--- src/rtl/prog_delay_line_if.sv ---
// Sample stream bundle for prog_delay_line: input strobe/data/delay and registered delayed output.
interface prog_delay_line_if #(
  parameter int unsigned BITSIZE   = 8,
  parameter int unsigned CHANNELS  = 1,
  parameter int unsigned MAX_DEPTH = 16
);
  localparam int unsigned DW = $clog2(MAX_DEPTH + 1);
  localparam int unsigned XW = CHANNELS * BITSIZE;

  logic          in_valid;
  logic [XW-1:0] in_data;
  logic [DW-1:0] delay_sel;
  logic          out_valid;
  logic [XW-1:0] out_data;
  logic          out_primed;

  modport master (
    output in_valid, in_data, delay_sel,
    input  out_valid, out_data, out_primed
  );

  modport slave (
    input  in_valid, in_data, delay_sel,
    output out_valid, out_data, out_primed
  );
endinterface

--- src/rtl/prog_delay_line.sv ---
// Runtime-programmable multi-lane sample delay on a circular buffer, delay counted in accepted samples.
// Optional PROG_DELAY_FLUSH_EN adds a flush input that clears the fill history.
module prog_delay_line #(
  parameter int unsigned BITSIZE   = 8,
  parameter int unsigned CHANNELS  = 1,
  parameter int unsigned MAX_DEPTH = 16,
  parameter int unsigned DW        = $clog2(MAX_DEPTH + 1)
) (
  input logic clk,
  input logic reset,
`ifdef PROG_DELAY_FLUSH_EN
  input logic flush,
`endif
  prog_delay_line_if.slave dl
);
  localparam int unsigned PW = $clog2(MAX_DEPTH);
  localparam int unsigned SW = DW + 1;
  localparam int unsigned XW = CHANNELS * BITSIZE;

  logic [XW-1:0] mem_q [MAX_DEPTH];
  logic [PW-1:0] wr_ptr_q, wr_ptr_d;
  logic [DW-1:0] fill_q, fill_d;
  logic          out_valid_q;
  logic          out_primed_q, out_primed_d;
  logic [XW-1:0] out_data_q, out_data_d;

  logic          flush_c;
  logic [DW-1:0] de_c;
  logic [DW-1:0] fill_base_c;
  logic          primed_c;
  logic [SW-1:0] rd_raw_c;
  logic [PW-1:0] rd_addr_c;

`ifdef PROG_DELAY_FLUSH_EN
  assign flush_c = flush;
`else
  assign flush_c = 1'b0;
`endif

  // Effective delay clamp and read address; MAX_DEPTH bias keeps the sum non-negative.
  always_comb begin
    de_c = dl.delay_sel;
    if (dl.delay_sel == '0) begin
      de_c = DW'(1);
    end else if (dl.delay_sel > DW'(MAX_DEPTH)) begin
      de_c = DW'(MAX_DEPTH);
    end
    fill_base_c = flush_c ? '0 : fill_q;
    primed_c    = (SW'(fill_base_c) + SW'(1)) >= SW'(de_c);
    rd_raw_c    = SW'(wr_ptr_q) + SW'(MAX_DEPTH) + SW'(1) - SW'(de_c);
    rd_addr_c   = (rd_raw_c >= SW'(MAX_DEPTH)) ? PW'(rd_raw_c - SW'(MAX_DEPTH))
                                               : PW'(rd_raw_c);
  end

  always_comb begin
    wr_ptr_d     = wr_ptr_q;
    fill_d       = fill_base_c;
    out_data_d   = out_data_q;
    out_primed_d = out_primed_q;
    if (dl.in_valid) begin
      wr_ptr_d = (wr_ptr_q == PW'(MAX_DEPTH - 1)) ? '0 : wr_ptr_q + PW'(1);
      if (fill_base_c != DW'(MAX_DEPTH)) begin
        fill_d = fill_base_c + DW'(1);
      end
      out_primed_d = primed_c;
      // De=1 reads the entry being written this cycle, so bypass the buffer.
      if (!primed_c) begin
        out_data_d = '0;
      end else if (de_c == DW'(1)) begin
        out_data_d = dl.in_data;
      end else begin
        out_data_d = mem_q[rd_addr_c];
      end
    end
  end

  always_ff @(posedge clk) begin
    if (reset) begin
      wr_ptr_q     <= '0;
      fill_q       <= '0;
      out_valid_q  <= 1'b0;
      out_data_q   <= '0;
      out_primed_q <= 1'b0;
    end else begin
      wr_ptr_q     <= wr_ptr_d;
      fill_q       <= fill_d;
      out_valid_q  <= dl.in_valid;
      out_data_q   <= out_data_d;
      out_primed_q <= out_primed_d;
    end
  end

  // Buffer storage is not reset; the fill counter masks stale entries.
  always_ff @(posedge clk) begin
    if (dl.in_valid) begin
      mem_q[wr_ptr_q] <= dl.in_data;
    end
  end

  assign dl.out_valid  = out_valid_q;
  assign dl.out_data   = out_data_q;
  assign dl.out_primed = out_primed_q;
endmodule

--- src/flat_wrapper.sv ---
// flat-port wrapper written by rule: the top's interface ports become plain ports
module prog_delay_line_flat 
#(
  parameter int unsigned BITSIZE   = 8,
  parameter int unsigned CHANNELS  = 1,
  parameter int unsigned MAX_DEPTH = 16,
  parameter int unsigned DW        = $clog2(MAX_DEPTH + 1)
)
  (clk, reset, dl_in_valid, dl_in_data, dl_delay_sel, dl_out_valid, dl_out_data, dl_out_primed);
  prog_delay_line_if #(.BITSIZE(BITSIZE), .CHANNELS(CHANNELS), .MAX_DEPTH(MAX_DEPTH)) dl_i ();
  input logic clk;
  input logic reset;
  input wire logic [$bits(dl_i.in_valid)-1:0] dl_in_valid;
  input wire logic [$bits(dl_i.in_data)-1:0] dl_in_data;
  input wire logic [$bits(dl_i.delay_sel)-1:0] dl_delay_sel;
  output wire logic [$bits(dl_i.out_valid)-1:0] dl_out_valid;
  output wire logic [$bits(dl_i.out_data)-1:0] dl_out_data;
  output wire logic [$bits(dl_i.out_primed)-1:0] dl_out_primed;
  assign dl_i.in_valid = dl_in_valid;
  assign dl_i.in_data = dl_in_data;
  assign dl_i.delay_sel = dl_delay_sel;
  assign dl_out_valid = dl_i.out_valid;
  assign dl_out_data = dl_i.out_data;
  assign dl_out_primed = dl_i.out_primed;
  prog_delay_line #(.BITSIZE(BITSIZE), .CHANNELS(CHANNELS), .MAX_DEPTH(MAX_DEPTH), .DW(DW)) u_core (.clk(clk), .reset(reset), .dl(dl_i));
endmodule
--- config.mk ---
export PLATFORM = asap7
export DESIGN_NAME = prog_delay_line_flat
export DESIGN_NICKNAME = d
export VERILOG_FILES = /design/src/rtl/prog_delay_line_if.sv /design/src/rtl/prog_delay_line.sv /design/src/flat_wrapper.sv
export SDC_FILE = /design/constraint.sdc
export NUM_CORES = 1
export LEC_CHECK = 0
export BUFFER_PORTS_ARGS = -buffer_cell BUFx2_ASAP7_75t_R
export CELL_PAD_IN_SITES_DETAIL_PLACEMENT = 1
export CELL_PAD_IN_SITES_GLOBAL_PLACEMENT = 2
export CORE_UTILIZATION = 30
export CORNER = TC
export DETAILED_ROUTE_END_ITERATION = 7
export PLACE_DENSITY_LB_ADDON = 0.3
export SYNTH_ARGS = -nofsm -noshare
export SYNTH_HDL_FRONTEND = slang
export SYNTH_SLANG_ARGS = --single-unit
export TNS_END_PERCENT = 100
--- constraint.sdc ---
# times in ps, capacitances in fF
create_clock -name clk -period 925 [get_ports clk]
set_input_delay 92.5 -clock clk [delete_from_list [all_inputs] [get_ports clk]]
set_output_delay 92.5 -clock clk [all_outputs]
set_load 5 [all_outputs]
==> flow_metrics.env, run 1 <==
export IMPL_outcome="completed"
export IMPL_synthCells=882
export IMPL_numCtsBuffers=17
export IMPL_yosys_register_bits=147
export IMPL_leakagePower_nw=105.3
export IMPL_grt_first_pass_wirelength_mm=4.542
export IMPL_grt_overflow_total=0
export IMPL_coreArea_um2=379.0
export IMPL_num_io_pins=26
export IMPL_cts_htree_levels=4
export IMPL_fin_crit_ps=589.0
export IMPL_tritoncts="done"
export IMPL_synth_largest_area_cell="DFFHQNx1"
export IMPL_drv_cap=0
export IMPL_power_density_nw_per_um2=4507
export IMPL_p_int_w=0.0003944
export IMPL_drtIter0Drc=193
export IMPL_wl_mm=3.138
export IMPL_syn_avg_cell_area_um2=0.1302
export IMPL_fp_dieArea_um2=465.1
export IMPL_multiInputGateArea_um2=63.55
export IMPL_cts_path_max_buffers=2
export IMPL_critPathLaunchType="register"
export IMPL_finalCritPeriodShare_pct=63.67
export IMPL_worstSetupPathType="reg -> reg"
export IMPL_syn_area_um2=114.9
export IMPL_area_growth_pct=4.761
export IMPL_register_area_um2=42.87
export IMPL_first_global_vias=7261
export IMPL_slowest_delay_ps=91
export IMPL_swShare_pct=27.25
export IMPL_rsz0062_at_grt="false"
export IMPL_detail_route_vias_per_cell=8.318
export IMPL_fp_row_count=72
export IMPL_grt_usage_pct=8.205
export IMPL_end_kind="register"
export IMPL_netlist_top_cells_area="DFFHQNx1, OA21x2, NAND2x1"
export IMPL_seq_power_share_pct=43.3
export IMPL_final_cell_mix="DFFHQNx1, NAND2x1, OA21x2, AO21x1, NOR2x1"
export IMPL_place_inst=966
export IMPL_port_buffer_count=25
export IMPL_cts_root_buf="BUFx4"
export IMPL_ys_warn_count=1
export IMPL_ys_seq_area_share_pct=37.32
export IMPL_drt_wirelength_per_cell_um=3.147
export IMPL_hold_buffers=0
export IMPL_fmax_mhz=1698
export IMPL_first_pass_iters=4
export IMPL_final_common_cell="DFFHQNx1"
export IMPL_initial_utilization_pct=30.31
export IMPL_fillers=1999
export IMPL_grt_max_degree=41
export IMPL_crit_chain="INVx2 -> OR3x1 -> AO21x1 -> FAx1 -> BUFx3 -> INVx1 -> NAND2x1 -> OA221x2 -> AOI211x1"
export IMPL_hold_class="in -> reg"
export IMPL_switchingPower_w=0.0001478
export IMPL_clk_latency_ps=87
export IMPL_clockPowerShare_pct=37.0
export IMPL_tns_ps=0
export IMPL_cts_resized=0
export IMPL_pwr_share_comb_pct=19.7
export IMPL_stdcell_count=997
export IMPL_dieWidth_um=21.57
export IMPL_crit_required_ps=995
export IMPL_cts_setup_buffers=0
export IMPL_place_gp_congestion=0.5954
export IMPL_crit_path_max_fanout=19
export IMPL_crit_slowest_cell="AO21x1"
export IMPL_crit_arrival_ps=659
export IMPL_ir_drop_mv=1.123
export IMPL_clkSinkCount=147
export IMPL_worst_slew_pin_slew_ps=218.4
export IMPL_synth_top_cell_area_share_pct=37.32
export IMPL_vias=8293
export IMPL_rrSetupSlack_ps=336
export IMPL_finalClockSkew_ps=5.784
export IMPL_synth_cell_type_count=40
export IMPL_syn_num_nets=899
export IMPL_drive_gt1_share_pct=32.24
export IMPL_hold_violations=0
export IMPL_clk_pin_slew_worst_paths_ps=16
export IMPL_timing_slew_headroom_pct=31.74
export IMPL_setup_viol=0
export IMPL_drcViolationCount=0
export IMPL_chipHeight_um=21.57
export IMPL_n_antenna_cell=0
export IMPL_drv_slew=0
export IMPL_dpl_hpwl_mm=2.077
export IMPL_drt_antenna_violating_nets=0
export IMPL_nNetsFinal=858
-- power groups by stage --
stage	clock [W]	combinational [W]	sequential [W]
global placement	0	0.000106	0.000241
global route	0.000210	0.000112	0.000235
detailed placement	0	0.000107	0.000240
CTS	0.000204	0.000107	0.000235
finish	0.000201	0.000107	0.000235
floorplan	0	0.0000952	0.000236
-- routing by layer --
| metal | routed length (um) | GRT usage [%] | vias up |
|---|---|---|---|
| M3 | 1447 | 15.39 | 365 |
| M1 | - | - | 3058 |
| M5 | 42 | 1.539 | 0 |
| M2 | 1471 | 21.11 | 4831 |
| M6 | 0 | 0 | 0 |
| M4 | 175 | 2.020 | 39 |
| M7 | 0 | 0 | - |
-- worst paths after layout --
path	from	endpoint	depth (start not counted)
max	u_core.wr_ptr_q[1]	u_core.dl.out_data[4]	9
min	reset	u_core.wr_ptr_q[0]	2
min reg2reg	u_core.mem_q[5][7]	u_core.mem_q[5][7]	2
max reg2reg	u_core.wr_ptr_q[1]	u_core.dl.out_data[4]	9
-- state kept, by name (all words and copies together), names as in the netlist --
register,flops
u_core.fill_q,5
u_core.dl.out_data,8
u_core.dl.out_valid,1
u_core.mem_q,128
u_core.dl.out_primed,1
u_core.wr_ptr_q,4
-- final cells by class --
cell class,count,share of cell area (%)
Multi-Input combinational cell,607,52.82
Sequential cell,147,35.62
Clock buffer,23,4.289
Tap cell,144,3.490
Timing Repair Buffer,28,1.733
Inverter,40,1.478
Clock inverter,8,0.5695
-- cell usage after synthesis, drive strengths merged --
master	number
AO21	91
AO221	12
OA31	7
BUF	88
OR4	14
OAI22	6
OA222	16
AND3	11
AND5	7
AO211	1
OA221	2
AND4	5
DFFHQN	147
OR3	37
AOI21	10
XNOR2	6
FA	1
NOR2	52
AOI22	4
XOR2	1
AO22	1
OA211	42
MAJ	1
INV	40
AO32	1
AND2	16
OA21	104
NAND2	109
OA22	6
OR5	4
OR2	11
AO222	1
AOI211	12
AOI221	1
OAI21	15
-- worst max-delay path: cells and delay by family, from the launching register on --
family	cells	cell delay, ps
adder cells (fa/ha/maj)	1	88
flip-flops	1	88
buffers and inverters	3	124
AO/OA/AOI/OAI	3	150
AND/OR/NAND/NOR	2	109
-- cells by family after synthesis --
group                    share of synthesized area (%)
adder cells (fa/ha/maj)                         0.2920
AO/OA/AOI/OAI                                    33.28
AND/OR/NAND/NOR                                  20.78
flip-flops                                       37.32
buffers and inverters                            7.350
XOR/XNOR                                        0.9774
-- stage by stage --
stage	hold WS [ps]	power [W]	cell area, um^2	utilization [%]	setup WS [ps]
2_1_floorplan	63.38	0.0003317	114.9	-	425.2
3_3_place_gp	64.92	0.0003472	114.5	30.21	299.1
3_5_place_dp	64.75	0.0003469	114.5	30.21	294.7
4_1_cts	36.96	0.0005460	120.3	31.75	343.2
5_1_grt	36.24	0.0005570	120.3	31.75	312.9
6_report	41.63	0.0005423	120.3	31.75	336.0
Note: power is estimated with default switching activity, not from simulation.
==> run 2, diff against run 1 <==
Clock period 925 ps to 550 ps, I/O delays scaled along.
==> run 2 against run 1 <==
  * Flip-flop and latch count is the same
  * Core utilization is 0.42 points higher
  * First-iteration DRC count shrank 39%
  * Clock skew grew 1.4 ps
  * Count of clock-buffer cells in the layout is 4 higher
  * Via count is 0.82% lower
  * Maximum frequency is 31% higher
  * Clock power is 86% higher
  * Setup slack got worse by 240 ps
  * Die area unchanged
  * Critical endpoint unchanged
  * Largest cell class unchanged
==> flow_metrics.env, run 2 (synthesis results as in run 1) <==
export IMPL_grt_max_degree=33
export IMPL_grt_overflow_total=0
export IMPL_pwr_share_comb_pct=19.0
export IMPL_swShare_pct=26.33
export IMPL_end_kind="register"
export IMPL_nNetsFinal=868
export IMPL_outcome="completed"
export IMPL_drv_cap=0
export IMPL_fp_row_count=72
export IMPL_dpl_hpwl_mm=2.069
export IMPL_crit_required_ps=619
export IMPL_hold_buffers=0
export IMPL_clk_pin_slew_worst_paths_ps=16
export IMPL_clockPowerShare_pct=39.5
export IMPL_numCtsBuffers=17
export IMPL_initial_utilization_pct=30.31
export IMPL_worst_slew_pin_slew_ps=180.0
export IMPL_first_pass_iters=6
export IMPL_crit_slowest_cell="DFFHQNx1"
export IMPL_finalCritPeriodShare_pct=81.94
export IMPL_drcViolationCount=0
export IMPL_fin_area_um2=121.9
export IMPL_hold_violations=0
export IMPL_rsz0062_at_grt="false"
export IMPL_hold_class="in -> reg"
export IMPL_register_area_um2=42.87
export IMPL_switchingPower_w=0.0002496
export IMPL_cts_resized=0
export IMPL_cts_setup_buffers=0
export IMPL_fin_crit_ps=450.7
export IMPL_place_area_um2=115.4
export IMPL_final_common_cell="DFFHQNx1"
export IMPL_port_buffer_count=25
export IMPL_place_gp_congestion=0.5798
export IMPL_worstSetupPathType="reg -> reg"
export IMPL_first_global_vias=7348
export IMPL_grt_usage_pct=8.169
export IMPL_power_density_nw_per_um2=7774
export IMPL_fillers=2041
export IMPL_slowest_delay_ps=87
export IMPL_final_cell_mix="DFFHQNx1, NAND2x1, OA21x2, AO21x1, NOR2x1"
export IMPL_area_growth_pct=6.157
export IMPL_dieWidth_um=21.57
export IMPL_cts_root_buf="BUFx4"
export IMPL_p_int_w=0.0006982
export IMPL_multiInputGateArea_um2=63.55
export IMPL_wl_mm=3.111
export IMPL_coreArea_um2=379.0
export IMPL_cts_htree_levels=4
export IMPL_timing_slew_headroom_pct=43.75
export IMPL_crit_arrival_ps=520
export IMPL_drtIter0Drc=118
export IMPL_fmax_mhz=2219
export IMPL_drt_wirelength_per_cell_um=3.086
export IMPL_grt_first_pass_wirelength_mm=4.545
export IMPL_drv_slew=0
export IMPL_ir_drop_mv=1.806
export IMPL_finalClockSkew_ps=7.216
export IMPL_chipHeight_um=21.57
export IMPL_vias=8225
export IMPL_leakagePower_nw=107.9
export IMPL_setup_viol=0
export IMPL_tritoncts="done"
export IMPL_tns_ps=0
export IMPL_critPathLaunchType="register"
export IMPL_largest_reg_flops=128
export IMPL_cts_path_max_buffers=2
export IMPL_seq_power_share_pct=41.5
export IMPL_crit_path_max_fanout=15
export IMPL_drt_antenna_violating_nets=0
export IMPL_crit_chain="INVx2 -> OR3x1 -> AO21x1 -> FAx1 -> BUFx3 -> INVx1 -> OA211x2 -> AO221x1 -> AOI211x1"
export IMPL_clkSinkCount=147
export IMPL_drive_gt1_share_pct=33.10
export IMPL_n_antenna_cell=0
export IMPL_num_io_pins=26
export IMPL_fp_dieArea_um2=465.1
export IMPL_largest_register="u_core.mem_q"
export IMPL_detail_route_vias_per_cell=8.160
export IMPL_clk_latency_ps=89
[run 2: cell types whose count changed in the layout (fill, tap and decap cells not counted), sizes merged]
cell | before | now
BUF | 51 | 65
INV | 48 | 45
[run 2: area by class of cell]
class	instances	area share [%]
repair buffers	38	2.427
flip-flops and latches	147	35.15
well taps	144	3.444
inverters	40	1.459
clock inverters	5	0.3707
multi-input cells	607	52.12
clock buffers	27	5.022
[run 2: critical path: cells and delay by family, from the launching register on]
family	cells	cell delay, ps
buffers and inverters	3	115
flip-flops	1	87
AO/OA/AOI/OAI	4	144
adder cells (fa/ha/maj)	1	40
AND/OR/NAND/NOR	1	43
[run 2: final timing paths]
path | from | end | slack (ps) | cells after the start
max | u_core.wr_ptr_q[1] | u_core.dl.out_data[4] | 99 | 9
min | reset | u_core.wr_ptr_q[0] | 7 | 2
max reg2reg | u_core.wr_ptr_q[1] | u_core.dl.out_data[4] | 99 | 9
min reg2reg | u_core.mem_q[1][5] | u_core.mem_q[1][5] | 65 | 2
[run 2: power groups by stage]
| stage | Sequential [W] | Clock [W] | Combinational [W] |
|---|---|---|---|
| after floorplan | 0.000398 | 0 | 0.000160 |
| after global placement | 0.000404 | 0 | 0.000180 |
| after detailed placement | 0.000403 | 0 | 0.000180 |
| after CTS | 0.000393 | 0.000378 | 0.000181 |
| after global routing | 0.000395 | 0.000389 | 0.000189 |
| final | 0.000393 | 0.000374 | 0.000180 |
[run 2: through the flow]
stage / worst slack [ps] / hold WS [ps] / util, % / instances / power [W]
2_1_floorplan: 63.95 / 63.20 / - / 882 / 0.0005577
3_3_place_gp: 62.51 / 65.19 / 30.44 / 976 / 0.0005836
3_5_place_dp: 62.67 / 64.85 / 30.44 / 976 / 0.0005833
4_1_cts: 101.4 / 2.119 / 32.18 / 1008 / 0.0009527
5_1_grt: 83.55 / 1.494 / 32.18 / 1008 / 0.0009724
6_report: 99.34 / 7.024 / 32.18 / 1008 / 0.0009480
[run 2: metal layers]
metal / vias to the layer above / wire [um] / share of wire [%] / GRT usage [%]
M1: 3079 / - / - / -
M2: 4802 / 1492 / 48 / 21.20
M3: 313 / 1427 / 46 / 15.43
M4: 31 / 157 / 5.0 / 1.876
M5: 0 / 34 / 1.1 / 1.328
M6: 0 / 0 / 0 / 0
M7: - / 0 / 0 / 0
==> run 3, diff against run 2 <==
Clock period 550 ps to 460 ps, I/O delays scaled along.
==> run 3 against run 2 <==
  * Flip-flop and latch count is the same
  * Combinational power grew 22%
  * Setup slack lost 42 ps
  * Core utilization grew 0.30 points
  * Global-route usage is essentially flat
  * Non-clock buffer count grew 9
  * Maximum frequency grew 12%
  * Clock power grew 18%
  * Sequential power grew 20%
  * Largest cell class unchanged
==> flow_metrics.env, run 3 (synthesis results as in run 1) <==
export IMPL_outcome="completed"
export IMPL_rrSetupSlack_ps=57
export IMPL_cts_path_max_buffers=2
export IMPL_fp_dieArea_um2=465.1
export IMPL_first_pass_iters=4
export IMPL_finalClockSkew_ps=5.940
export IMPL_numCtsBuffers=17
export IMPL_power_w=0.001131
export IMPL_fmax_mhz=2483
export IMPL_clk_latency_ps=87
export IMPL_clkSinkCount=147
export IMPL_n_antenna_cell=0
export IMPL_dieWidth_um=21.57
export IMPL_first_global_vias=7401
export IMPL_final_common_cell="DFFHQNx1"
export IMPL_critPathLaunchType="register"
export IMPL_r2r_start="u_core.wr_ptr_q[1]"
export IMPL_power_density_nw_per_um2=9190
export IMPL_wl_m2_mm=1.451
export IMPL_leakagePower_nw=109.5
export IMPL_final_cell_mix="DFFHQNx1, NAND2x1, OA21x2, AO21x1, NOR2x1"
export IMPL_fin_util_pct=32.47
export IMPL_grt_max_degree=39
export IMPL_drive_gt1_share_pct=33.91
export IMPL_nNetsFinal=877
export IMPL_fp_row_count=72
export IMPL_grt_first_pass_wirelength_mm=4.572
export IMPL_worst_slew_pin_slew_ps=175.5
export IMPL_fin_crit_ps=402.7
export IMPL_min_delay_start="reset"
export IMPL_finalCritPeriodShare_pct=87.55
export IMPL_place_gp_congestion=0.5773
export IMPL_timing_slew_headroom_pct=45.16
export IMPL_detail_route_vias_per_cell=8.060
export IMPL_drv_cap=0
export IMPL_vias=8197
export IMPL_largest_register="u_core.mem_q"
export IMPL_ir_drop_mv=2.544
export IMPL_r2r_end="u_core.dl.out_data[4]"
export IMPL_grt_usage_pct=8.199
export IMPL_r2r_cells=9
export IMPL_area_growth_pct=7.134
export IMPL_rsz0062_at_grt="false"
export IMPL_drt_antenna_violating_nets=0
export IMPL_port_buffer_count=25
export IMPL_coreArea_um2=379.0
export IMPL_wl_m4_um=152
export IMPL_hold_class="in -> reg"
export IMPL_drcViolationCount=0
export IMPL_grt_overflow_total=0
export IMPL_hold_violations=0
export IMPL_tns_ps=0
export IMPL_dpl_hpwl_mm=2.115
export IMPL_wl_mm=3.123
export IMPL_largest_reg_flops=128
export IMPL_cts_resized=0
export IMPL_end_kind="register"
export IMPL_min_to="u_core.wr_ptr_q[0]"
export IMPL_highest_layer="M5"
export IMPL_whs_path_depth=3
export IMPL_cts_htree_levels=4
export IMPL_worstSetupPathType="reg -> reg"
export IMPL_chipHeight_um=21.57
export IMPL_crit_arrival_ps=471
export IMPL_crit_required_ps=529
export IMPL_crit_path_max_fanout=17
export IMPL_drv_slew=0
export IMPL_wl_m3_mm=1.471
export IMPL_cts_root_buf="BUFx4"
export IMPL_drt_wirelength_per_cell_um=3.071
export IMPL_clk_pin_slew_worst_paths_ps=18
export IMPL_num_io_pins=26
export IMPL_tritoncts="done"
export IMPL_initial_utilization_pct=30.31
export IMPL_drtIter0Drc=191
export IMPL_setup_viol=0
## run 3: cell types whose count changed in the layout (fill, tap and decap cells not counted)
cell	before	now
BUFx10	20	18
BUFx3	13	17
BUFx6f	0	4
CKINVDCx5p33	0	1
INVx2	2	1
INVx3	2	3
INVx5	3	2
INVx6	0	3
OR3x1	37	36
OR3x2	0	1
## run 3: how the worst max path moves through the flow
stage                                   from  cells past startpoint                     to
after CTS                 u_core.wr_ptr_q[1]                      9  u_core.dl.out_data[4]
after floorplan           u_core.wr_ptr_q[1]                     12  u_core.dl.out_data[6]
after global placement       dl_delay_sel[4]                     10  u_core.dl.out_data[5]
after global routing      u_core.wr_ptr_q[1]                      9  u_core.dl.out_data[4]
final                     u_core.wr_ptr_q[1]                      9  u_core.dl.out_data[4]
after detailed placement     dl_delay_sel[4]                     10  u_core.dl.out_data[4]
## run 3: what timing repair did
item	in CTS	in global routing
endpoints found under the hold margin	3	0
setup buffers	0	0
hold buffers	1	0
## run 3: through the flow
step                      hold WS (ps)  instance area [um^2]  instances  setup slack, ps
after floorplan                  54.20                 115.0        882           0.2874
after global placement           64.37                 116.3        984            45.12
after detailed placement         65.00                 116.3        984            41.45
after CTS                        9.323                 123.1       1017            61.48
after global routing             10.93                 123.1       1017            38.29
final                            14.42                 123.1       1017            57.26
## run 3: cell type report
| cell class | count | area (um^2) |
|---|---|---|
| Clock buffer | 24 | 5.642 |
| Clock inverter | 8 | 1.021 |
| Fill cell | 2021 | 255.9 |
| Inverter | 40 | 1.793 |
| Multi-Input combinational cell | 607 | 63.57 |
| Sequential cell | 147 | 42.87 |
| Tap cell | 144 | 4.199 |
| Timing Repair Buffer | 47 | 3.966 |
## run 3: critical path, cell delays in order (launching register included)
cell,delay (ps)
DFFHQNx1,59
INVx2,16
OR3x2,43
INVx3,28
FAx1,65
INVx1,49
BUFx3,37
NAND2x1,23
OA221x2,44
AOI211x1,15
## run 3: report_power, final
group	internal (W)	switching, W	total [W]
clock network	0.000271	0.000170	0.000441
logic	0.000114	0.000105	0.000219
registers	0.000437	0.0000340	0.000471
total	0.000822	0.000309	0.00113
## run 3: routing by layer
layer  GRT usage [%]  vias up
M2             20.64     4768
M1                 -     3097
M4             1.682       29
M6                 0        0
M3             15.93      303
M5             1.680        0
M7                 0        -
